Note: the PDK is modified. The flow below ran on IHP SG13G2 with a modified .lib file, in which the cells' delays, pin capacitances and power were randomly rescaled. The results are therefore not those of the original IHP SG13G2. The other PDK files (.lef, .gds, wire RC) are unchanged.

File: src/rtl/nx1_pkg.sv
// Shared constants, command-word layout and FSM states for the Neuromorphic_X1
// command sequencer.
package nx1_pkg;
  localparam logic [31:0] NX1_ADDR  = 32'h3000_000C;
  localparam logic [31:0] NX1_EMPTY = 32'hDEAD_C0DE;
  localparam logic [1:0]  MODE_PROG = 2'b11;
  localparam logic [1:0]  MODE_READ = 2'b01;

  localparam int CMD_MODE_LSB = 30;
  localparam int CMD_ROW_LSB  = 25;
  localparam int CMD_COL_LSB  = 20;
  localparam int CMD_DATA_LSB = 0;

  typedef enum logic [1:0] {ST_IDLE, ST_WR, ST_RD, ST_GAP} nx1_state_e;

  // Bits [19:8] stay zero; read commands carry no data byte.
  function automatic logic [31:0] nx1_cmd_word(input logic op, input logic [4:0] row,
                                               input logic [4:0] col, input logic [7:0] data);
    logic [31:0] w;
    w = '0;
    w[CMD_MODE_LSB +: 2] = op ? MODE_PROG : MODE_READ;
    w[CMD_ROW_LSB  +: 5] = row;
    w[CMD_COL_LSB  +: 5] = col;
    w[CMD_DATA_LSB +: 8] = op ? data : 8'h00;
    return w;
  endfunction
endpackage

File: src/rtl/nx1_tag_fifo.sv
// Circular FIFO of {row, col} tags for read commands still awaiting a result.
module nx1_tag_fifo #(
  parameter int DEPTH = 32,
  parameter int W     = 10
) (
  input  logic         gclk,
  input  logic         grst_n,
  input  logic         i_push,
  input  logic         i_pop,
  input  logic [W-1:0] i_din,
  output logic [W-1:0] o_dout,
  output logic [5:0]   o_count
);
  logic [W-1:0] r_mem [DEPTH];
  logic [4:0]   r_wp, r_rp;
  logic [5:0]   r_cnt;

  function automatic logic [4:0] nxt(input logic [4:0] p);
    return (p == 5'(DEPTH-1)) ? 5'd0 : p + 5'd1;
  endfunction

  always_ff @(posedge gclk or negedge grst_n) begin
    if (!grst_n) begin
      for (int i = 0; i < DEPTH; i++) r_mem[i] <= '0;
      r_wp  <= '0;
      r_rp  <= '0;
      r_cnt <= '0;
    end else begin
      if (i_push) begin
        r_mem[r_wp] <= i_din;
        r_wp        <= nxt(r_wp);
      end
      if (i_pop) r_rp <= nxt(r_rp);
      case ({i_push, i_pop})
        2'b10:   r_cnt <= r_cnt + 6'd1;
        2'b01:   r_cnt <= r_cnt - 6'd1;
        default: r_cnt <= r_cnt;
      endcase
    end
  end

  assign o_dout  = r_mem[r_rp];
  assign o_count = r_cnt;
endmodule

File: src/rtl/nx1_cmd_sequencer.sv
// Wishbone master that issues program/read commands to the NX1 macro and polls
// its result register, returning tagged results in issue order.
module nx1_cmd_sequencer import nx1_pkg::*; #(
  parameter int MAX_PEND = 32,
  parameter int ACK_TO   = 1024,
  parameter int POLL_GAP = 8,
  parameter int POLL_MAX = 64
) (
  input  logic        wb_clk_i,
  input  logic        wb_rst_ni,
  input  logic        req_valid,
  output logic        req_ready,
  input  logic        req_op,
  input  logic [4:0]  req_row,
  input  logic [4:0]  req_col,
  input  logic [7:0]  req_data,
  output logic        rsp_valid,
  output logic        rsp_bit,
  output logic [4:0]  rsp_row,
  output logic [4:0]  rsp_col,
  output logic        rsp_err,
  output logic [5:0]  pending,
  output logic        busy,
  output logic        err_ack,
  input  logic        clr_err,
  output logic        wbm_cyc_o,
  output logic        wbm_stb_o,
  output logic        wbm_we_o,
  output logic [3:0]  wbm_sel_o,
  output logic [31:0] wbm_adr_o,
  output logic [31:0] wbm_dat_o,
  input  logic [31:0] wbm_dat_i,
  input  logic        wbm_ack_i
);
  localparam int AW = $clog2(ACK_TO + 1);
  localparam int GW = $clog2(POLL_GAP + 1);
  localparam int PW = $clog2(POLL_MAX + 1);

  nx1_state_e r_state, w_next;
  logic          r_rr, r_cyc, r_we, r_is_read, r_err_ack;
  logic [31:0]   r_dat;
  logic [9:0]    r_tag;
  logic [AW-1:0] r_ack_cnt;
  logic [GW-1:0] r_gap_cnt;
  logic [PW-1:0] r_empty_cnt;
  logic          r_rsp_valid, r_rsp_bit, r_rsp_err;
  logic [4:0]    r_rsp_row, r_rsp_col;

  logic [5:0] w_pending;
  logic [9:0] w_head;
  logic w_full, w_poll_first, w_accept, w_bus, w_to, w_empty, w_lost, w_push, w_pop;

  assign w_full       = (w_pending == 6'(MAX_PEND));
  assign w_poll_first = (|w_pending) & (r_rr | w_full);
  assign req_ready    = wb_rst_ni & (r_state == ST_IDLE) & !w_poll_first & !(!req_op & w_full);
  assign w_accept     = req_valid & req_ready;
  assign w_bus        = (r_state == ST_WR) | (r_state == ST_RD);
  assign w_to         = w_bus & !wbm_ack_i & (r_ack_cnt == AW'(ACK_TO - 1));
  assign w_empty      = (wbm_dat_i == NX1_EMPTY);
  assign w_lost       = w_empty & (r_empty_cnt == PW'(POLL_MAX - 1));
  assign w_push       = (r_state == ST_WR) & wbm_ack_i & r_is_read;
  assign w_pop        = (r_state == ST_RD) & wbm_ack_i & (!w_empty | w_lost);

  nx1_tag_fifo #(.DEPTH(MAX_PEND), .W(10)) u_tags (
    .gclk(wb_clk_i), .grst_n(wb_rst_ni), .i_push(w_push), .i_pop(w_pop),
    .i_din(r_tag), .o_dout(w_head), .o_count(w_pending)
  );

  always_ff @(posedge wb_clk_i or negedge wb_rst_ni) begin
    if (!wb_rst_ni) r_state <= ST_IDLE;
    else            r_state <= w_next;
  end

  always_comb begin
    w_next = r_state;
    unique case (r_state)
      ST_IDLE: if (w_accept) w_next = ST_WR;
               else if (|w_pending) w_next = ST_RD;
      ST_WR:   if (wbm_ack_i || w_to) w_next = ST_IDLE;
      ST_RD:   if (wbm_ack_i) w_next = w_empty ? ST_GAP : ST_IDLE;
               else if (w_to) w_next = ST_IDLE;
      ST_GAP:  if (r_gap_cnt == GW'(POLL_GAP - 1)) w_next = ST_IDLE;
      default: w_next = ST_IDLE;
    endcase
  end

  // Bus strobes are registered from the next state, so an ack always yields an idle cycle.
  always_ff @(posedge wb_clk_i or negedge wb_rst_ni) begin
    if (!wb_rst_ni) begin
      r_rr <= 1'b0; r_cyc <= 1'b0; r_we <= 1'b0; r_is_read <= 1'b0; r_err_ack <= 1'b0;
      r_dat <= '0; r_tag <= '0; r_ack_cnt <= '0; r_gap_cnt <= '0; r_empty_cnt <= '0;
      r_rsp_valid <= 1'b0; r_rsp_bit <= 1'b0; r_rsp_err <= 1'b0;
      r_rsp_row <= '0; r_rsp_col <= '0;
    end else begin
      r_cyc       <= (w_next == ST_WR) | (w_next == ST_RD);
      r_we        <= (w_next == ST_WR);
      r_rsp_valid <= 1'b0;
      r_ack_cnt   <= (w_bus && r_state == w_next) ? r_ack_cnt + AW'(1) : '0;
      r_gap_cnt   <= (r_state == ST_GAP) ? r_gap_cnt + GW'(1) : '0;
      if (w_accept) begin
        r_dat     <= nx1_cmd_word(req_op, req_row, req_col, req_data);
        r_is_read <= !req_op;
        r_tag     <= {req_row, req_col};
        r_rr      <= 1'b1;
      end else if (r_state == ST_IDLE && |w_pending) begin
        r_rr <= 1'b0;
      end
      if (w_to)         r_err_ack <= 1'b1;
      else if (clr_err) r_err_ack <= 1'b0;
      if (r_state == ST_RD && wbm_ack_i) begin
        if (w_pop) begin
          r_rsp_valid <= 1'b1;
          r_rsp_bit   <= w_empty ? 1'b0 : wbm_dat_i[0];
          r_rsp_err   <= w_empty;
          r_rsp_row   <= w_head[9:5];
          r_rsp_col   <= w_head[4:0];
          r_empty_cnt <= '0;
        end else begin
          r_empty_cnt <= r_empty_cnt + PW'(1);
        end
      end
    end
  end

  assign rsp_valid = r_rsp_valid;
  assign rsp_bit   = r_rsp_bit;
  assign rsp_row   = r_rsp_row;
  assign rsp_col   = r_rsp_col;
  assign rsp_err   = r_rsp_err;
  assign pending   = w_pending;
  assign busy      = (r_state != ST_IDLE) | (|w_pending);
  assign err_ack   = r_err_ack;
  assign wbm_cyc_o = r_cyc;
  assign wbm_stb_o = r_cyc;
  assign wbm_we_o  = r_we;
  assign wbm_sel_o = 4'hF;
  assign wbm_adr_o = NX1_ADDR;
  assign wbm_dat_o = r_dat;
endmodule
File: config.mk
export PLATFORM = ihp-sg13g2
export DESIGN_NAME = nx1_cmd_sequencer
export DESIGN_NICKNAME = d
export VERILOG_FILES = /design/src/rtl/nx1_pkg.sv /design/src/rtl/nx1_tag_fifo.sv /design/src/rtl/nx1_cmd_sequencer.sv
export SDC_FILE = /design/constraint.sdc
export NUM_CORES = 1
export LEC_CHECK = 0
export ABC_CLOCK_PERIOD_IN_PS = 1400
export BUFFER_PORTS_ARGS = -buffer_cell sg13g2_buf_2
export CAP_MARGIN = 25
export CORE_MARGIN = 17
export CORE_UTILIZATION = 59
export DETAILED_ROUTE_END_ITERATION = 10
export GPL_ROUTABILITY_DRIVEN = 0
export GPL_TIMING_DRIVEN = 1
export LIB_FILES = /design/modified/sg13g2_stdcell_typ_1p20V_25C.lib
export MAX_ROUTING_LAYER = Metal4
export PLACE_DENSITY = 0.79
export SLEW_MARGIN = 30
export SYNTH_ARGS = -nofsm -noshare
export SYNTH_HDL_FRONTEND = slang
export SYNTH_SLANG_ARGS = --single-unit
File: constraint.sdc
create_clock -name wb_clk_i -period 1.4 [get_ports wb_clk_i]
set_input_delay 0.42 -clock wb_clk_i [delete_from_list [all_inputs] [get_ports wb_clk_i]]
set_output_delay 0.42 -clock wb_clk_i [all_outputs]
set_load 0.01 [all_outputs]
File: ihp-sg13g2_excerpts/config.mk
# Excerpt of ihp-sg13g2/config.mk
# The design's config.mk overrides what is set with ?=.
export DONT_USE_CELLS += \
sg13g2_lgcp_1 \
sg13g2_sighold \
sg13g2_slgcp_1 \
sg13g2_dfrbp_2
export IO_PLACER_V ?= Metal2
export IO_PLACER_H ?= Metal3
export MIN_ROUTING_LAYER    ?= Metal2
export MAX_ROUTING_LAYER    ?= Metal5
File: ihp-sg13g2_excerpts/tech.lef
# Excerpt of ihp-sg13g2/lef/sg13g2_tech.lef
LAYER Metal2
  TYPE ROUTING ;
  DIRECTION VERTICAL ;
  PITCH 0.48 ;
  WIDTH 0.20 ;
END Metal2
LAYER Metal3
  TYPE ROUTING ;
  DIRECTION HORIZONTAL ;
  PITCH 0.42 ;
  WIDTH 0.20 ;
END Metal3
LAYER Metal4
  TYPE ROUTING ;
  DIRECTION VERTICAL ;
  PITCH 0.48 ;
  WIDTH 0.20 ;
END Metal4
LAYER Metal5
  TYPE ROUTING ;
  DIRECTION HORIZONTAL ;
  PITCH 0.42 ;
  WIDTH 0.20 ;
END Metal5
# Excerpt of ihp-sg13g2/lef/sg13g2_stdcell.lef
SITE CoreSite
  CLASS CORE ;
  SIZE 0.48 BY 3.78 ;
END CoreSite
File: ihp-sg13g2_excerpts/setRC.tcl
# Excerpt of ihp-sg13g2/setRC.tcl
# kohm/um and pF/um, for estimates until the routed wires are extracted.
set_layer_rc -layer Metal2 -resistance 2.53519E-03 -capacitance 1.69121E-04
set_layer_rc -layer Metal3 -resistance 1.54329E-03 -capacitance 1.82832E-04
set_layer_rc -layer Metal4 -resistance 6.31424E-04 -capacitance 1.66454E-04
set_layer_rc -layer Metal5 -resistance 6.84051E-04 -capacitance 8.57431E-05
set_wire_rc -signal -resistance 2.07259E-03 -capacitance 1.73072E-04
set_wire_rc -clock -resistance 2.48603E-03 -capacitance 1.44812E-04
File: ihp-sg13g2_excerpts/modified/cells.lib
/* modified .lib: these are not the original PDK's values */
/* Excerpt of the modified library that the flow read. Cells: for some kinds of gate, the type with
   the most instances after synthesis of the first run. It also covers part of the worst setup path
   after layout of the first run. Delay tables are given for some arcs of that path, cut to the rows
   and columns near its slews and loads. Of an arc's conditions, only those that set its delay on
   the path are kept. The other tables are samples, cut to their first index points. Everything else
   is left out. */
/* /design/modified/sg13g2_stdcell_typ_1p20V_25C.lib (modified) */
library (sg13g2_stdcell_typ_1p20V_25C) {
  delay_model : table_lookup;
  capacitive_load_unit (1,pf);
  leakage_power_unit : "1pW";
  time_unit : "1ns";
  voltage_unit : "1V";
  nom_voltage : 1.2;
  power_lut_template (POWER_7x7ds1) {
    variable_1 : input_transition_time;
    variable_2 : total_output_net_capacitance;
  }
  lu_table_template (TIMING_DELAY_7x7ds1) {
    variable_1 : input_net_transition;
    variable_2 : total_output_net_capacitance;
  }
  power_lut_template (passive_POWER_7x1ds1) {
    variable_1 : input_transition_time;
  }
  cell (sg13g2_a21oi_1) {
    area : 9.072;
    cell_leakage_power : 95.0159;
    pin (Y) {
      direction : "output";
      function : "!((A1*A2)+B1)";
      timing () {
        related_pin : "A1";
        timing_sense : negative_unate;
        timing_type : combinational;
        cell_rise (TIMING_DELAY_7x7ds1) {
          index_1 ("0.0186, 0.0966, 0.174");
          index_2 ("0.001, 0.0234, 0.039");
          values ( \
            "0.0304916, 0.116157, 0.174678", \
            "0.0472211, 0.137255, 0.196052", \
            "0.0563788, 0.154994, 0.214539" \
          );
        }
      }
    }
    pin (A1) {
      direction : "input";
      capacitance : 0.00328517;
    }
    pin (A2) {
      direction : "input";
      capacitance : 0.00332394;
    }
    pin (B1) {
      direction : "input";
      capacitance : 0.00313734;
    }
  }
  cell (sg13g2_and2_1) {
    area : 9.072;
    cell_leakage_power : 118.345;
    pin (X) {
      direction : "output";
      function : "(A*B)";
      timing () {
        related_pin : "A";
        timing_sense : positive_unate;
        timing_type : combinational;
        cell_rise (TIMING_DELAY_7x7ds1) {
          index_1 ("0.0186, 0.0966, 0.174");
          index_2 ("0.001, 0.0234");
          values ( \
            "0.053038, 0.108066", \
            "0.0787898, 0.134596", \
            "0.0956888, 0.152156" \
          );
        }
      }
    }
    pin (A) {
      direction : "input";
      capacitance : 0.00371214;
    }
    pin (B) {
      direction : "input";
      capacitance : 0.00370274;
    }
  }
  cell (sg13g2_buf_1) {
    area : 7.2576;
    cell_leakage_power : 76.1187;
    pin (X) {
      direction : "output";
      function : "A";
      internal_power () {
        related_pin : "A";
        rise_power (POWER_7x7ds1) {
          index_1 ("0.0186, 0.0966");
          index_2 ("0.001, 0.0234, 0.039");
          values ( \
            "0.00377152, 0.00404212, 0.00403517", \
            "0.00359241, 0.00381421, 0.0038649" \
          );
        }
      }
    }
    pin (A) {
      direction : "input";
      capacitance : 0.00258026;
    }
  }
  cell (sg13g2_buf_2) {
    area : 9.072;
    pin (X) {
      direction : "output";
      function : "A";
      timing () {
        related_pin : "A";
        timing_sense : positive_unate;
        timing_type : combinational;
        cell_rise (TIMING_DELAY_7x7ds1) {
          index_1 ("0.0186, 0.0966, 0.174");
          index_2 ("0.001, 0.0468, 0.078");
          values ( \
            "0.033641, 0.0757212, 0.10198", \
            "0.056105, 0.0988338, 0.125064", \
            "0.0706398, 0.114257, 0.140528" \
          );
        }
      }
    }
    pin (A) {
      direction : "input";
      capacitance : 0.00298596;
    }
  }
  cell (sg13g2_dfrbpq_1) {
    area : 48.9888;
    cell_leakage_power : 260.363;
    pin (Q) {
      direction : "output";
      function : "IQ";
      timing () {
        related_pin : "CLK";
        timing_sense : non_unate;
        timing_type : rising_edge;
        cell_fall (TIMING_DELAY_7x7ds1) {
          index_1 ("0.0186, 0.0966");
          index_2 ("0.0234, 0.039, 0.0648");
          values ( \
            "0.17775, 0.207171, 0.25573", \
            "0.209825, 0.239363, 0.287896" \
          );
        }
      }
    }
    pin (CLK) {
      direction : "input";
      capacitance : 0.00265889;
      internal_power () {
        rise_power (passive_POWER_7x1ds1) {
          index_1 ("0.0186, 0.0966");
          values ( \
            "0.00784323, 0.00756895" \
          );
        }
      }
    }
    pin (D) {
      direction : "input";
      capacitance : 0.00136284;
    }
    pin (RESET_B) {
      direction : "input";
      capacitance : 0.00488319;
    }
    ff (IQ,IQN) {
      clear : "RESET_B'";
      clocked_on : "CLK";
      next_state : "D";
    }
  }
  cell (sg13g2_inv_1) {
    area : 5.4432;
    cell_leakage_power : 49.7725;
    pin (Y) {
      direction : "output";
      function : "!(A)";
      timing () {
        related_pin : "A";
        timing_sense : negative_unate;
        timing_type : combinational;
        cell_rise (TIMING_DELAY_7x7ds1) {
          index_1 ("0.0186, 0.0966");
          index_2 ("0.001, 0.0234");
          values ( \
            "0.0141896, 0.0585789", \
            "0.027485, 0.0878915" \
          );
        }
      }
    }
    pin (A) {
      direction : "input";
      capacitance : 0.00309685;
    }
  }
  cell (sg13g2_mux2_1) {
    area : 18.144;
    cell_leakage_power : 140.413;
    pin (X) {
      direction : "output";
      function : "(!S*A0)+(S*A1)";
      timing () {
        related_pin : "S";
        timing_sense : positive_unate;
        timing_type : combinational;
        when : "(!A0 * A1)";
        cell_fall (TIMING_DELAY_7x7ds1) {
          index_1 ("0.0186, 0.0966, 0.174");
          index_2 ("0.001, 0.0234");
          values ( \
            "0.0660209, 0.106203", \
            "0.0846192, 0.12494", \
            "0.0980197, 0.139161" \
          );
        }
      }
      internal_power () {
        related_pin : "S";
        rise_power (POWER_7x7ds1) {
          index_1 ("0.0186, 0.0966, 0.174");
          index_2 ("0.001, 0.0234, 0.039");
          values ( \
            "0.00717065, 0.00747132, 0.00749305", \
            "0.00709849, 0.00738392, 0.00743005", \
            "0.00707384, 0.00730334, 0.007352" \
          );
        }
      }
    }
    pin (A0) {
      direction : "input";
      capacitance : 0.00280836;
    }
    pin (A1) {
      direction : "input";
      capacitance : 0.00291346;
    }
    pin (S) {
      direction : "input";
      capacitance : 0.00510081;
    }
  }
  cell (sg13g2_nand2_1) {
    area : 7.2576;
    cell_leakage_power : 46.31;
    pin (Y) {
      direction : "output";
      function : "!(A*B)";
      timing () {
        related_pin : "A";
        timing_sense : negative_unate;
        timing_type : combinational;
        cell_rise (TIMING_DELAY_7x7ds1) {
          index_1 ("0.0186, 0.0966, 0.174");
          index_2 ("0.001, 0.0234");
          values ( \
            "0.0184016, 0.0703568", \
            "0.0354015, 0.104906", \
            "0.0438852, 0.132279" \
          );
        }
      }
    }
    pin (A) {
      direction : "input";
      capacitance : 0.00349198;
    }
    pin (B) {
      direction : "input";
      capacitance : 0.00360353;
    }
  }
  cell (sg13g2_nor2_1) {
    area : 7.2576;
    cell_leakage_power : 43.9495;
    pin (Y) {
      direction : "output";
      function : "!(A+B)";
      timing () {
        related_pin : "A";
        timing_sense : negative_unate;
        timing_type : combinational;
        cell_rise (TIMING_DELAY_7x7ds1) {
          index_1 ("0.0186, 0.0966");
          index_2 ("0.001, 0.0234");
          values ( \
            "0.0260077, 0.107209", \
            "0.0406786, 0.126505" \
          );
        }
      }
    }
    pin (A) {
      direction : "input";
      capacitance : 0.00297987;
    }
    pin (B) {
      direction : "input";
      capacitance : 0.00286068;
    }
  }
  cell (sg13g2_o21ai_1) {
    area : 9.072;
    cell_leakage_power : 62.0536;
    pin (Y) {
      direction : "output";
      function : "!((A1+A2)*B1)";
      timing () {
        related_pin : "A1";
        timing_sense : negative_unate;
        timing_type : combinational;
        cell_rise (TIMING_DELAY_7x7ds1) {
          index_1 ("0.0186, 0.0966");
          index_2 ("0.001, 0.0234, 0.039");
          values ( \
            "0.0574837, 0.192319, 0.284646", \
            "0.0819995, 0.220188, 0.312758" \
          );
        }
      }
    }
    pin (A1) {
      direction : "input";
      capacitance : 0.00445045;
    }
    pin (A2) {
      direction : "input";
      capacitance : 0.00440959;
    }
    pin (B1) {
      direction : "input";
      capacitance : 0.00423671;
    }
  }
  cell (sg13g2_or2_1) {
    area : 9.072;
    cell_leakage_power : 44.809;
    pin (X) {
      direction : "output";
      function : "(A+B)";
    }
    pin (A) {
      direction : "input";
      capacitance : 0.00325875;
    }
    pin (B) {
      direction : "input";
      capacitance : 0.0030322;
    }
  }
  cell (sg13g2_or4_1) {
    area : 14.5152;
    pin (X) {
      direction : "output";
      function : "(A+B+C+D)";
      timing () {
        related_pin : "D";
        timing_sense : positive_unate;
        timing_type : combinational;
        cell_fall (TIMING_DELAY_7x7ds1) {
          index_1 ("0.0966, 0.174, 0.3294");
          index_2 ("0.001, 0.0234");
          values ( \
            "0.149918, 0.228287", \
            "0.171493, 0.250221", \
            "0.20589, 0.286033" \
          );
        }
      }
    }
    pin (A) {
      direction : "input";
      capacitance : 0.00341596;
    }
    pin (B) {
      direction : "input";
      capacitance : 0.00329624;
    }
    pin (C) {
      direction : "input";
      capacitance : 0.00325299;
    }
    pin (D) {
      direction : "input";
      capacitance : 0.00314462;
    }
  }
  cell (sg13g2_tiehi) {
    area : 7.2576;
    cell_leakage_power : 38.9043;
    pin (L_HI) {
      direction : "output";
      function : "1";
    }
  }
  cell (sg13g2_xnor2_1) {
    area : 14.5152;
    cell_leakage_power : 116.86;
    pin (Y) {
      direction : "output";
      function : "!(A^B)";
      timing () {
        related_pin : "A";
        timing_sense : non_unate;
        timing_type : combinational;
        cell_rise (TIMING_DELAY_7x7ds1) {
          index_1 ("0.0186, 0.0966, 0.174");
          index_2 ("0.001, 0.0234, 0.039");
          values ( \
            "0.0369893, 0.126762, 0.187916", \
            "0.0557177, 0.148636, 0.210038", \
            "0.0673521, 0.16753, 0.229461" \
          );
        }
      }
    }
    pin (A) {
      direction : "input";
      capacitance : 0.00832025;
    }
    pin (B) {
      direction : "input";
      capacitance : 0.0075307;
    }
  }
}
Results with the modified .lib:
---- Cells and area after synthesis of the first run, for the excerpt's cell types ----
instances and area
  cell              count  total area (sq um)
  dfrbpq_1          398    19497.5
  mux2_1            367    6658.8
  buf_1             134    972.5
  nor2_1            75     544.3
  nand2_1           71     515.3
  buf_2             41     372.0
  o21ai_1           37     335.7
  a21oi_1           26     235.9
  xnor2_1           17     246.8
  inv_1             13     70.8
  or2_1             8      72.6
  and2_1            7      63.5
  or4_1             2      29.0
  tiehi             1      7.3
  other types (19)  219    4216.2
  all cells         1416   33838.1

---- Worst setup path after layout of the first run, arc by arc ----
Extracted parasitics: loads include the wires, and delays are computed at the effective capacitance, not at the whole load.
start of the path
  path type ............................... reg-to-output
  clock arrival at the launching flip-flop .. 0.1900 ns
arcs
  cell      timing arc  edge in and out  input wire delay (ns)  slew at the input (ns)  load (pF)  arc delay (ns)  arrival at the output (ns)
  dfrbpq_1  CLK to Q    rise to fall     0.0000                 0.0145                  0.0442     0.2150          0.4050
  or4_1     D to X      fall to fall     0.0003                 0.1190                  0.0134     0.1994          0.6047
  or2_1     B to X      fall to fall     0.0001                 0.0675                  0.0195     0.1437          0.7485
  mux2_1    S to X      fall to fall     0.0002                 0.0692                  0.0095     0.0933          0.8420
  nor2_1    A to Y      fall to rise     0.0001                 0.0323                  0.0036     0.0380          0.8801
  buf_2     A to X      rise to rise     0.0000                 0.0309                  0.0127     0.0479          0.9280
at the end point
  arrival ................................. 0.9281 ns
  data required time ...................... 0.9800 ns
  path slack .............................. 0.0519 ns

Results with the modified .lib:
==> results of run 1 <==
power by group through the flow:
stage	sequential, mW	combinational (mW)	clock [mW]
6_report	12.8	6.54	7.51
4_1_cts	12.9	6.54	7.51
3_3_place_gp	12.9	6.36	0
3_5_place_dp	12.9	6.50	0
5_1_grt	13.0	7.05	7.89
2_1_floorplan	12.5	4.71	0
worst register-to-register path, stage delays in order (launching register included):
cell	delay, ns
sg13g2_dfrbpq_1	0.21
sg13g2_nor2b_1	0.12
sg13g2_and3_1	0.17
sg13g2_buf_1	0.08
sg13g2_nand3b_1	0.18
sg13g2_buf_1	0.09
sg13g2_nor2_1	0.05
sg13g2_buf_2	0.11
sg13g2_mux2_1	0.12
routing by layer:
| metal | part of all wire | track usage | up-vias | wire length (um) |
|---|---|---|---|---|
| Metal5 | 0 | - | - | 0 |
| Metal2 | 0.52 | 0.253 | 5458 | 31200 |
| Metal4 | 0.034 | 0.00718 | 0 | 2040 |
| Metal3 | 0.44 | 0.163 | 224 | 26600 |
| Metal1 | - | - | 5817 | - |
Yosys cell counts, drive strengths merged:
cell type | count | area share
buf | 188 | 0.046
a21oi | 26 | 0.0070
nand3 | 14 | 0.0038
and2 | 7 | 0.0019
tielo | 1 | 0.00021
inv | 14 | 0.0023
mux2 | 367 | 0.20
xnor2 | 17 | 0.0073
a22oi | 12 | 0.0038
nand2 | 71 | 0.015
nor2b | 21 | 0.0056
and4 | 3 | 0.0013
nor2 | 75 | 0.016
a21o | 3 | 0.0011
nand3b | 3 | 0.0011
xor2 | 14 | 0.0060
or2 | 8 | 0.0021
dfrbpq | 398 | 0.58
nor3 | 16 | 0.0043
o21ai | 37 | 0.0099
mux4 | 66 | 0.074
nor4 | 12 | 0.0042
nand4 | 9 | 0.0029
a221oi | 6 | 0.0026
and3 | 3 | 0.0011
tiehi | 1 | 0.00021
nand2b | 22 | 0.0059
or4 | 2 | 0.00086
path summary, 6_finish.rpt:
check	to	from	cells after the start
worst max-delay path	req_ready	u_tags.o_count[0]$_DFFE_PN0P_	5
worst min-delay path	rsp_err$_DFFE_PN0P_	rsp_err$_DFFE_PN0P_	2
worst max register to register	u_tags.r_mem[180]$_DFFE_PN0P_	r_state[0]$_DFF_PN0_	8
worst min register to register	rsp_err$_DFFE_PN0P_	rsp_err$_DFFE_PN0P_	2
max in group asynchronous	u_tags.r_mem[109]$_DFFE_PN0P_	wb_rst_ni	5
min in group asynchronous	u_tags.r_mem[235]$_DFFE_PN0P_	wb_rst_ni	1
area by class of cell:
type	instances	share of cell area
Clock buffer	65	0.0719
Clock inverter	1	0.000189
Inverter	14	0.00204
Multi-Input combinational cell	814	0.331
Sequential cell	398	0.509
Tie cell	48	0.00909
Timing Repair Buffer	346	0.0764
state kept, by name (all words and copies together), names as in the netlist, 4 cells and up:
| register | cells |
|---|---|
| rsp_col | 5 |
| wbm_dat_o | 11 |
| r_ack_cnt | 11 |
| r_empty_cnt | 7 |
| u_tags.o_count | 6 |
| u_tags.r_wp | 5 |
| u_tags.r_mem | 320 |
| rsp_row | 5 |
| u_tags.r_rp | 5 |
| r_tag | 9 |
| r_gap_cnt | 4 |
kinds of logic (layout without fill, tap and decap cells):
kind of cell,count (synthesis),after routing,synth area share
AO/OA/AOI/OAI,84,84,0.0244
multiplexers,433,433,0.271
flip-flops,398,398,0.576
buffers and inverters,202,426,0.0482
AND/OR/NAND/NOR,266,266,0.0664
other,2,48,0.000429
XOR/XNOR,31,31,0.0133
stage by stage:
step                      instance area [um^2]  TNS [ns]  utilization  power, mW  hold slack, ns
final                                    38300         0        0.684       26.9           0.225
after global routing                     38300         0        0.684       27.9           0.240
after CTS                                38300         0        0.684       26.9           0.224
after detailed placement                 35500   -0.0122        0.635       19.4           0.220
after global placement                   35500         0        0.635       19.3           0.219
after floorplan                          34200         0            -       17.2           0.213
==> impl_results.md, run 1 <==
* CTS tree: built
* Routed wire length at around 60000 um
* Number of buffers added to fix hold violations after cts at 0
* Iteration-0 DRC Markers at 560
* Port Buffer Count at 100
* Warnings from Yosys at 1
* Layout filler cell count at roughly 2300
* Relative contribution of the clock network to total power at 0.279
* Setup slack of the worst register-to-register path at 0.18 ns
* Cell area power density at roughly 700 nW/um^2
* Ratio of final minimum period to clock period at 0.963
* Setup repair after global routing missed its margin: false
* Total iterations of the first detailed-routing run at 5
* All-layer global routing usage at 0.143
* Worst path max stage delay at 0.22 ns
* Full die area at 74800 um^2
* Die boundary height at about 270 um
* Post-DRT Antenna Nets at 0
* Most common cell after layout, fill and taps aside: sg13g2_dfrbpq_1
* CP Cell Sequence: or4_1 > or2_1 > mux2_1 > nor2_1 > buf_2
* Power share of the combinational group at 0.243
* Antenna violations before repair at 0
* Max Buffers Root-to-Sink at 3
* DRC viols at 0
* Max-capacitance violation count at 0
* Number of tapcells at 0
* Maximum clock frequency at around 740 MHz
* Total of cells resized after clock tree synthesis at 0
* Area used by sequential logic in the layout at between 15000 and 20000 um^2
* Worst setup slack after placement at -0.00720 ns
* Antenna diode count at 0
* Setup repair bufs after CTS at 0
* Net count reported at finish at approximately 1700
* Number of vias after detailed routing at about 11000
* Final hold vios at 0
* Pin count of the biggest net entering global routing at 9
* Total clock buffers created by CTS at around 60
* Maximum fanout along the worst path at 8
* PnR worst setup slack at a little over 0.05 ns
* Startpoint kind of the worst setup timing path: flop
* Relative max-transition margin at 0.891
* Wire length of the first global-routing pass at 91900 um
* Worst-case clock skew at between 0.01 and 0.015 ns
* Syn-to-layout area delta at 13.2%
* Cell at the slowest stage of the critical path: sg13g2_dfrbpq_1
* Number of buffer and inverter stages on the critical path at 1
* Part of the power in registers at 0.478
* Die Wd at about 270 um
* Avg WL per Cell at around 36 um
* Leading cell types in the layout, fill and taps excluded: sg13g2_dfrbpq_1 (398), sg13g2_mux2_1 (367), sg13g2_buf_1 (197)
* Post-synthesis cell count at approximately 1400
* Placeable core region at ~56000 um^2
* Proportion of synthesized chip area in sequential cells at 0.576
* Crit-path leading delay family: simple AND/OR/NAND/NOR gates
* Post-Syn Area at roughly 34000 um^2
* FF+latch count, synth at around 400
* Final setup violating endpoints at 0
* Crit Path Category: flop to output port
* Leakage power figure at 906 nW
* Endpoint class of the critical path: output port
* # IOs at 149
* Average instance area after synthesis at between 20 and 25 um^2
* Vias per std cell at ~6.8
* Root buf cell: sg13g2_buf_8
* Share of cells above drive strength 1 at 0.129
* Standard-cell row count at 62
* Worst-Skew Late Latency at approximately 0.2 ns
* Placed cell count at around 1600
* Status: finished clean
* Clk pin slew, worst setup/hold paths at ~0.010 ns
* Final cell count without fillers at around 1700
* Cell-internal power at 19.1 mW
* Area occupied by multi-input gates at roughly 13000 um^2
* Count of final max-slew check failures at 0
* Net switching power figure at between 7 and 8 mW
* Clock Sinks at roughly 400
* Highest ir drop seen on vdd at roughly 15000 uV
* Switching fraction of total power at 0.291
* HP Class: flop to flop
* Final min period at 1.35 ns
* Vias in the first global route at ~13000
* Number of max-fanout violations in the final report at 0
* Grt ovf at 0
* Number of levels the H-tree was split into at 3
* Worst-Margin Slew at ~0.27 ns
* Starting density of the core at 0.604
* Number of distinct library cells after synthesis at 33
* Crit path arrival time at just over 0.9 ns
* Worst Path Required at between 0.9 and 1 ns
* Detail Placement HPWL at 45500 um
(Power assumes the default switching activity.)
==> inputs of run 2 (changes only) <==
--- a/config.mk
+++ b/config.mk
@@ -7,7 +7,7 @@
 export LEC_CHECK = 0
 export ABC_CLOCK_PERIOD_IN_PS = 1400
 export BUFFER_PORTS_ARGS = -buffer_cell sg13g2_buf_2
-export CAP_MARGIN = 25
+export CORE_ASPECT_RATIO = 1.75
 export CORE_MARGIN = 17
 export CORE_UTILIZATION = 59
 export DETAILED_ROUTE_END_ITERATION = 10
Results with the modified .lib:
==> run 2 against run 1 <==
Clock skew hardly changed. Clock-buffer cell count unchanged. Non-clock buffer count is 1 higher. Via count is 3.5% higher. First-iteration DRC count increased by 35%. Critical endpoint unchanged. Hold slack improved by 0.0056 ns. Utilization shrank 0.44 points.
==> impl_results.md, run 2 (synthesis results as in run 1) <==
* Routed wire length at between 60000 and 70000 um
* End point of the critical path: req_ready
* Max Buffers Root-to-Sink at 3
* Maximum clock frequency at between 700 and 800 MHz
* Maximum fanout along the worst path at 8
* Highest ir drop seen on vdd at about 13000 uV
* Total of cells resized after clock tree synthesis at 0
* # IOs at between 100 and 150
* Die boundary height at between 300 and 400 um
* Setup repair bufs after CTS at 0
* Cell count of the worst reg-to-reg path at 6
* Worst Hold Margin at 0.231 ns
* Share of cells above drive strength 1 at 0.124
* Crit path arrival time at roughly 0.9 ns
* Root buf cell: sg13g2_buf_16
* Grt ovf at 0
* Register with the highest flop count: u_tags.r_mem
* Avg WL per Cell at between 30 and 40 um
* Vias per std cell at slightly above 7
* Origin of the worst setup path: u_tags.o_count[0]$_DFFE_PN0P_
* Vias in the first global route at ~12000
* Grt Metal3 use at 0.146
* Post-DRT Antenna Nets at 0
* Leading cell types in the layout, fill and taps excluded: sg13g2_dfrbpq_1 (398), sg13g2_mux2_1 (367), sg13g2_buf_1 (205)
* Starting density of the core at 0.598
* Endpoint class of the critical path: output port
* Most common cell after layout, fill and taps aside: sg13g2_dfrbpq_1
* Relative max-transition margin at 0.889
* Setup repair after global routing missed its margin: false
* Final hold vios at 0
* Gr busiest metal: Metal2
* Number of tapcells at 0
* Terminus of the critical flop-to-flop path: u_tags.r_mem[266]$_DFFE_PN0P_
* Worst-case clock skew at 0.00965 ns
* Count of final max-slew check failures at 0
* Syn-to-layout area delta at 13.7%
* Die Wd at 215 um
* Final min period at about 1.3 ns
* Metal4 Track Usage GR at 0.00589
* Status: finished clean
* Number of max-fanout violations in the final report at 0
* All-layer global routing usage at 0.151
* Total clock buffers created by CTS at a little under 60
* Ratio of final minimum period to clock period at 0.940
* Number of levels the H-tree was split into at 3
* Wire length of the first global-routing pass at between 90000 and 100000 um
* Startpoint kind of the worst setup timing path: flop
* Final setup violating endpoints at 0
* Leakage power figure at 924 nW
* DRC viols at 0
* CTS tree: built
* Source of the worst register-to-register timing path: r_state[0]$_DFF_PN0_
* Worst Path Required at 0.98 ns
* Antenna violations before repair at 0
* Max FFs per register at 320
* Max-capacitance violation count at 0
* Pin count of the biggest net entering global routing at 9
* Standard-cell row count at between 80 and 90
* Clock Sinks at about 400
* Setup slack of the worst register-to-register path at between 0.15 and 0.2 ns
* Worst setup slack after placement at between 0.05 and 0.06 ns
* Crit Path Category: flop to output port
* PnR worst setup slack at between 0.08 and 0.09 ns
* Worst-Skew Late Latency at 0.17 ns
* Total iterations of the first detailed-routing run at 5
* Port Buffer Count at 100
* Antenna diode count at 0
* Net count reported at finish at 1738
* Total Power at about 27 mW
* Worst-Margin Slew at between 0.2 and 0.3 ns
* Placeable core region at approximately 57000 um^2
* Number of vias after detailed routing at about 12000
* Cell area power density at 711 nW/um^2
* Number of buffers added to fix hold violations after cts at 0
* Final core area utilization at 0.679
* Setup TNS at 0 ns
* Iteration-0 DRC Markers at 756
* Metal2 layer usage reported by global route at 0.301
* Detail Placement HPWL at around 50000 um
* HP Class: flop to flop
* Full die area at roughly 75000 um^2
* Clk pin slew, worst setup/hold paths at around 0.010 ns
## run 2: cell count changes in the layout (fill, tap and decap cells not counted), sizes merged
cell  before  now
buf      411  412
## run 2: worst min path at each step
| stage | from | end | cells past startpoint |
|---|---|---|---|
| detailed placement | rsp_err$_DFFE_PN0P_ | rsp_err$_DFFE_PN0P_ | 2 |
| global placement | r_empty_cnt[6]$_DFFE_PN0P_ | r_empty_cnt[6]$_DFFE_PN0P_ | 2 |
| floorplan | r_empty_cnt[6]$_DFFE_PN0P_ | r_empty_cnt[6]$_DFFE_PN0P_ | 2 |
| global route | u_tags.r_mem[6]$_DFFE_PN0P_ | u_tags.r_mem[6]$_DFFE_PN0P_ | 1 |
| CTS | rsp_err$_DFFE_PN0P_ | rsp_err$_DFFE_PN0P_ | 2 |
| finish | rsp_err$_DFFE_PN0P_ | rsp_err$_DFFE_PN0P_ | 2 |
## run 2: final cells by class
| class | count | area (um^2) |
|---|---|---|
| clock buffers | 65 | 2950 |
| repair buffers | 347 | 2890 |
| clock inverters | 1 | 7.26 |
| inverters | 14 | 78.0 |
| tie cells | 48 | 348 |
| multi-input cells | 814 | 12700 |
| fillers | 2294 | 18200 |
| flip-flops and latches | 398 | 19500 |
## run 2: layer usage
layer,wire [um],up-vias
Metal5,0,-
Metal4,2590,0
Metal3,24500,310
Metal2,35800,5764
Metal1,-,5830
## run 2: where the power goes
group          total [mW]  switching, mW  internal, mW
clock                7.90           3.43          4.47
combinational        6.60           3.71          2.89
sequential           12.8          0.800          12.0
total                27.3           7.94          19.4
## run 2: per-stage QoR
step           area (um^2)  instances
2_1_floorplan        34200       1462
3_3_place_gp         35500       1621
3_5_place_dp         35500       1621
4_1_cts              38500       1687
5_1_grt              38500       1687
6_report             38500       1687
## run 2: critical path, stage by stage (launching register included)
cell and delay (ns):
sg13g2_dfrbpq_1 0.22, sg13g2_or4_1 0.20, sg13g2_or2_1 0.13, sg13g2_mux2_1 0.09, sg13g2_nor2_1 0.04, sg13g2_buf_2 0.05
==> inputs of run 3 (changes only) <==
--- a/config.mk
+++ b/config.mk
@@ -5,18 +5,19 @@
 export SDC_FILE = /design/constraint.sdc
 export NUM_CORES = 1
 export LEC_CHECK = 0
-export ABC_CLOCK_PERIOD_IN_PS = 1400
+export ABC_CLOCK_PERIOD_IN_PS = 1670
 export BUFFER_PORTS_ARGS = -buffer_cell sg13g2_buf_2
 export CORE_ASPECT_RATIO = 1.75
 export CORE_MARGIN = 17
-export CORE_UTILIZATION = 59
+export CORE_UTILIZATION = 60
 export DETAILED_ROUTE_END_ITERATION = 10
 export GPL_ROUTABILITY_DRIVEN = 0
 export GPL_TIMING_DRIVEN = 1
 export LIB_FILES = /design/modified/sg13g2_stdcell_typ_1p20V_25C.lib
 export MAX_ROUTING_LAYER = Metal4
-export PLACE_DENSITY = 0.79
+export PLACE_DENSITY = 0.8
 export SLEW_MARGIN = 30
 export SYNTH_ARGS = -nofsm -noshare
 export SYNTH_HDL_FRONTEND = slang
+export SYNTH_HIERARCHICAL = 1
 export SYNTH_SLANG_ARGS = --single-unit
==> constraint.sdc (replaced) <==
create_clock -name wb_clk_i -period 1.67 [get_ports wb_clk_i]
set_input_delay 0.501 -clock wb_clk_i [delete_from_list [all_inputs] [get_ports wb_clk_i]]
set_output_delay 0.501 -clock wb_clk_i [all_outputs]
set_load 0.005 [all_outputs]
Results with the modified .lib:
==> run 3 against run 2 <==
Synthesized cell count is essentially flat. Power shrank 18%. Sequential power fell by 17%. Critical path type is now input port to flop.
==> impl_results.md, run 3 <==
* Highest ir drop seen on vdd at 6660 uV
* Iteration-0 DRC Markers at slightly above 700
* Worst-Skew Late Latency at between 0.15 and 0.2 ns
* Setup slack of the worst register-to-register path at around 0.34 ns
* Launch instance of the worst min-delay path: rsp_err$_DFFE_PN0P_
* Final setup violating endpoints at 0
* Leakage power figure at slightly above 900 nW
* Status: finished clean
* Number of vias after detailed routing at about 12000
* Register with the highest flop count: u_tags/r_mem
* Max Buffers Root-to-Sink at 3
* Area fraction of the dominant cell type after synthesis at 0.567
* Origin of the worst setup path: wbm_dat_i[3]
* Main flop type after synthesis: sg13g2_dfrbpq_1
* FF+latch count, synth at 398
* Total of cells resized after clock tree synthesis at 0
* Post-DRT Antenna Nets at 0
* Number of distinct library cells after synthesis at 41
* Relative max-transition margin at 0.887
* Worst-case clock skew at roughly 0.0063 ns
* Total Power at 22.5 mW
* Max-capacitance violation count at 0
* Most numerous cell in the Yosys netlist: sg13g2_mux2_1
* Placed cell count at ~1600
* Leading cell types in the layout, fill and taps excluded: sg13g2_mux2_1 (424), sg13g2_dfrbpq_1 (398), sg13g2_buf_1 (224)
* Pin count of the biggest net entering global routing at 9
* Final cell count without fillers at about 1700
* Full die area at 75400 um^2
* Count of final max-slew check failures at 0
* Vias in the first global route at roughly 13000
* Endpoint class of the critical path: flop
* Clk pin slew, worst setup/hold paths at roughly 0.010 ns
* Setup repair after global routing missed its margin: false
* Number of buffer and inverter stages on the critical path at 3
* Final min period at ~1.5 ns
* Crit Path Category: input port to flop
* Detail Placement HPWL at approximately 47000 um
* Average instance area after synthesis at approximately 24 um^2
* Total iterations of the first detailed-routing run at 5
* Vias per std cell at 6.98
* Net count reported at finish at about 1700
* Syn-to-layout area delta at 12.2%
* Most used standard cells in the synthesized netlist: sg13g2_mux2_1 (424), sg13g2_dfrbpq_1 (398), sg13g2_nor2_1 (114)
* Post-synthesis cell count at approximately 1400
* Proportion of synthesized chip area in sequential cells at 0.567
* Number of levels the H-tree was split into at 3
* Worst-Margin Slew at 0.284 ns
* Number of tapcells at 0
* Antenna violations before repair at 0
* Worst Path Required at 1.73 ns
* Avg WL per Cell at ~36 um
* Maximum fanout along the worst path at 6
* Crit-path leading delay family: simple AND/OR/NAND/NOR gates
* Clock Sinks at a little under 400
* Starting density of the core at 0.607
* Number of max-fanout violations in the final report at 0
* Leading cell types by total area after synthesis: sg13g2_dfrbpq_1 (57%), sg13g2_mux2_1 (22%), sg13g2_mux4_1 (5.5%), sg13g2_nor2_1 (2.4%), sg13g2_buf_1 (2.1%)
* Final hold vios at 0
* Source of the worst register-to-register timing path: r_empty_cnt[0]$_DFFE_PN0P_
* Synth area leader: sg13g2_dfrbpq_1
* Most common cell after layout, fill and taps aside: sg13g2_mux2_1
* Crit path arrival time at around 1.6 ns
* Wire length of the first global-routing pass at 92600 um
* Antenna diode count at 0
* # IOs at between 100 and 150
* Total clock buffers created by CTS at 59
* Grt ovf at 0
* Setup repair bufs after CTS at 0
* CTS tree: built
* Maximum clock frequency at about 650 MHz
* Cell at the slowest stage of the critical path: sg13g2_or4_1
* Post-Syn Area at 34400 um^2
* Cell area power density at around 580 nW/um^2
* Max FFs per register at between 300 and 400
* Die Wd at about 210 um
* Worst path max stage delay at 0.23 ns
* Die boundary height at 351 um
* Root buf cell: sg13g2_buf_16
* Warnings from Yosys at 4
* HP Class: flop to flop
* Port Buffer Count at 100
* Standard-cell row count at 83
* Number of buffers added to fix hold violations after cts at 0
* All-layer global routing usage at 0.145
* Share of cells above drive strength 1 at 0.117
* DRC viols at 0
* Startpoint kind of the worst setup timing path: input port
* Ratio of final minimum period to clock period at 0.917
* Routed wire length at about 61000 um
* CP Cell Sequence: buf_2 > nand4_1 > or4_1 > or3_1 > o21ai_1 > buf_2 > inv_4 > nor2b_2 > o21ai_1 > nor4_2 > nor2_1 > xnor2_1
* Placeable core region at ~57000 um^2
[run 3: changes by cell type in the layout (fill, tap and decap cells not counted), moves of 13 or more]
cell / delta
sg13g2_nor4_1: +17
sg13g2_buf_2: -16
sg13g2_mux4_1: -16
sg13g2_nand2_1: -31
sg13g2_a21oi_1: -19
sg13g2_buf_1: +19
sg13g2_nand2b_1: -13
sg13g2_mux2_1: +57
sg13g2_nor2_1: +39
[run 3: cell type report]
| type | count | area (um^2) |
|---|---|---|
| Multi-Input combinational cell | 835 | 13000 |
| Tie cell | 48 | 348 |
| Fill cell | 2346 | 18100 |
| Timing Repair Buffer | 339 | 2700 |
| Clock buffer | 65 | 2950 |
| Sequential cell | 398 | 19500 |
| Clock inverter | 1 | 7.26 |
| Inverter | 8 | 56.2 |
[run 3: per-layer routing]
layer / wire length, um / GRT usage / part of all wire / vias to the layer above
Metal1: - / - / - / 5847
Metal2: 34200 / 0.285 / 0.56 / 5728
Metal3: 24400 / 0.145 / 0.40 / 252
Metal4: 2310 / 0.00520 / 0.038 / 0
Metal5: 0 / - / 0 / -
[run 3: power by group]
part,total (mW),switching [mW],internal (mW)
Combinational,5.22,2.88,2.34
Clock,6.59,2.85,3.75
Sequential,10.6,0.595,10.1
[run 3: through the flow]
step | setup slack, ns | util | TNS, ns | area, um^2 | hold slack (ns)
2_1_floorplan | -0.00572 | - | -0.00840 | 34700 | 0.211
3_3_place_gp | 0.0482 | 0.629 | 0 | 35600 | 0.218
3_5_place_dp | -0.0212 | 0.629 | -0.0479 | 35600 | 0.219
5_1_grt | 0.0890 | 0.681 | 0 | 38600 | 0.236
6_report | 0.138 | 0.681 | 0 | 38600 | 0.225
4_1_cts | 0.180 | 0.681 | 0 | 38600 | 0.223
[run 3: final timing paths]
kind                                                      end  depth (start not counted)
worst min register to register            rsp_err$_DFFE_PN0P_                          2
worst min-delay path                      rsp_err$_DFFE_PN0P_                          2
worst max-delay path            u_tags/o_count[4]$_DFFE_PN0P_                         12
max in group asynchronous       u_tags/r_mem[255]$_DFFE_PN0P_                          6
min in group asynchronous        u_tags/r_mem[62]$_DFFE_PN0P_                          1
worst max register to register     u_tags/r_rp[4]$_DFFE_PN0P_                         10
[run 3: cells by family after synthesis]
group | Yosys count | synth area share
AO/OA/AOI/OAI | 58 | 0.0158
XOR/XNOR | 29 | 0.0122
buffers and inverters | 180 | 0.0543
flip-flops | 398 | 0.567
multiplexers | 476 | 0.280
other | 2 | 0.000422
AND/OR/NAND/NOR | 272 | 0.0698
[run 3: worst reg2reg max path: cells and delay by family, from the launching register on]
| family | cells | stage delay, ns |
|---|---|---|
| compound gates | 1 | 0.09 |
| xor+xnor | 1 | 0.08 |
| buf+inv | 3 | 0.18 |
| flops | 1 | 0.23 |
| simple gates | 5 | 0.64 |
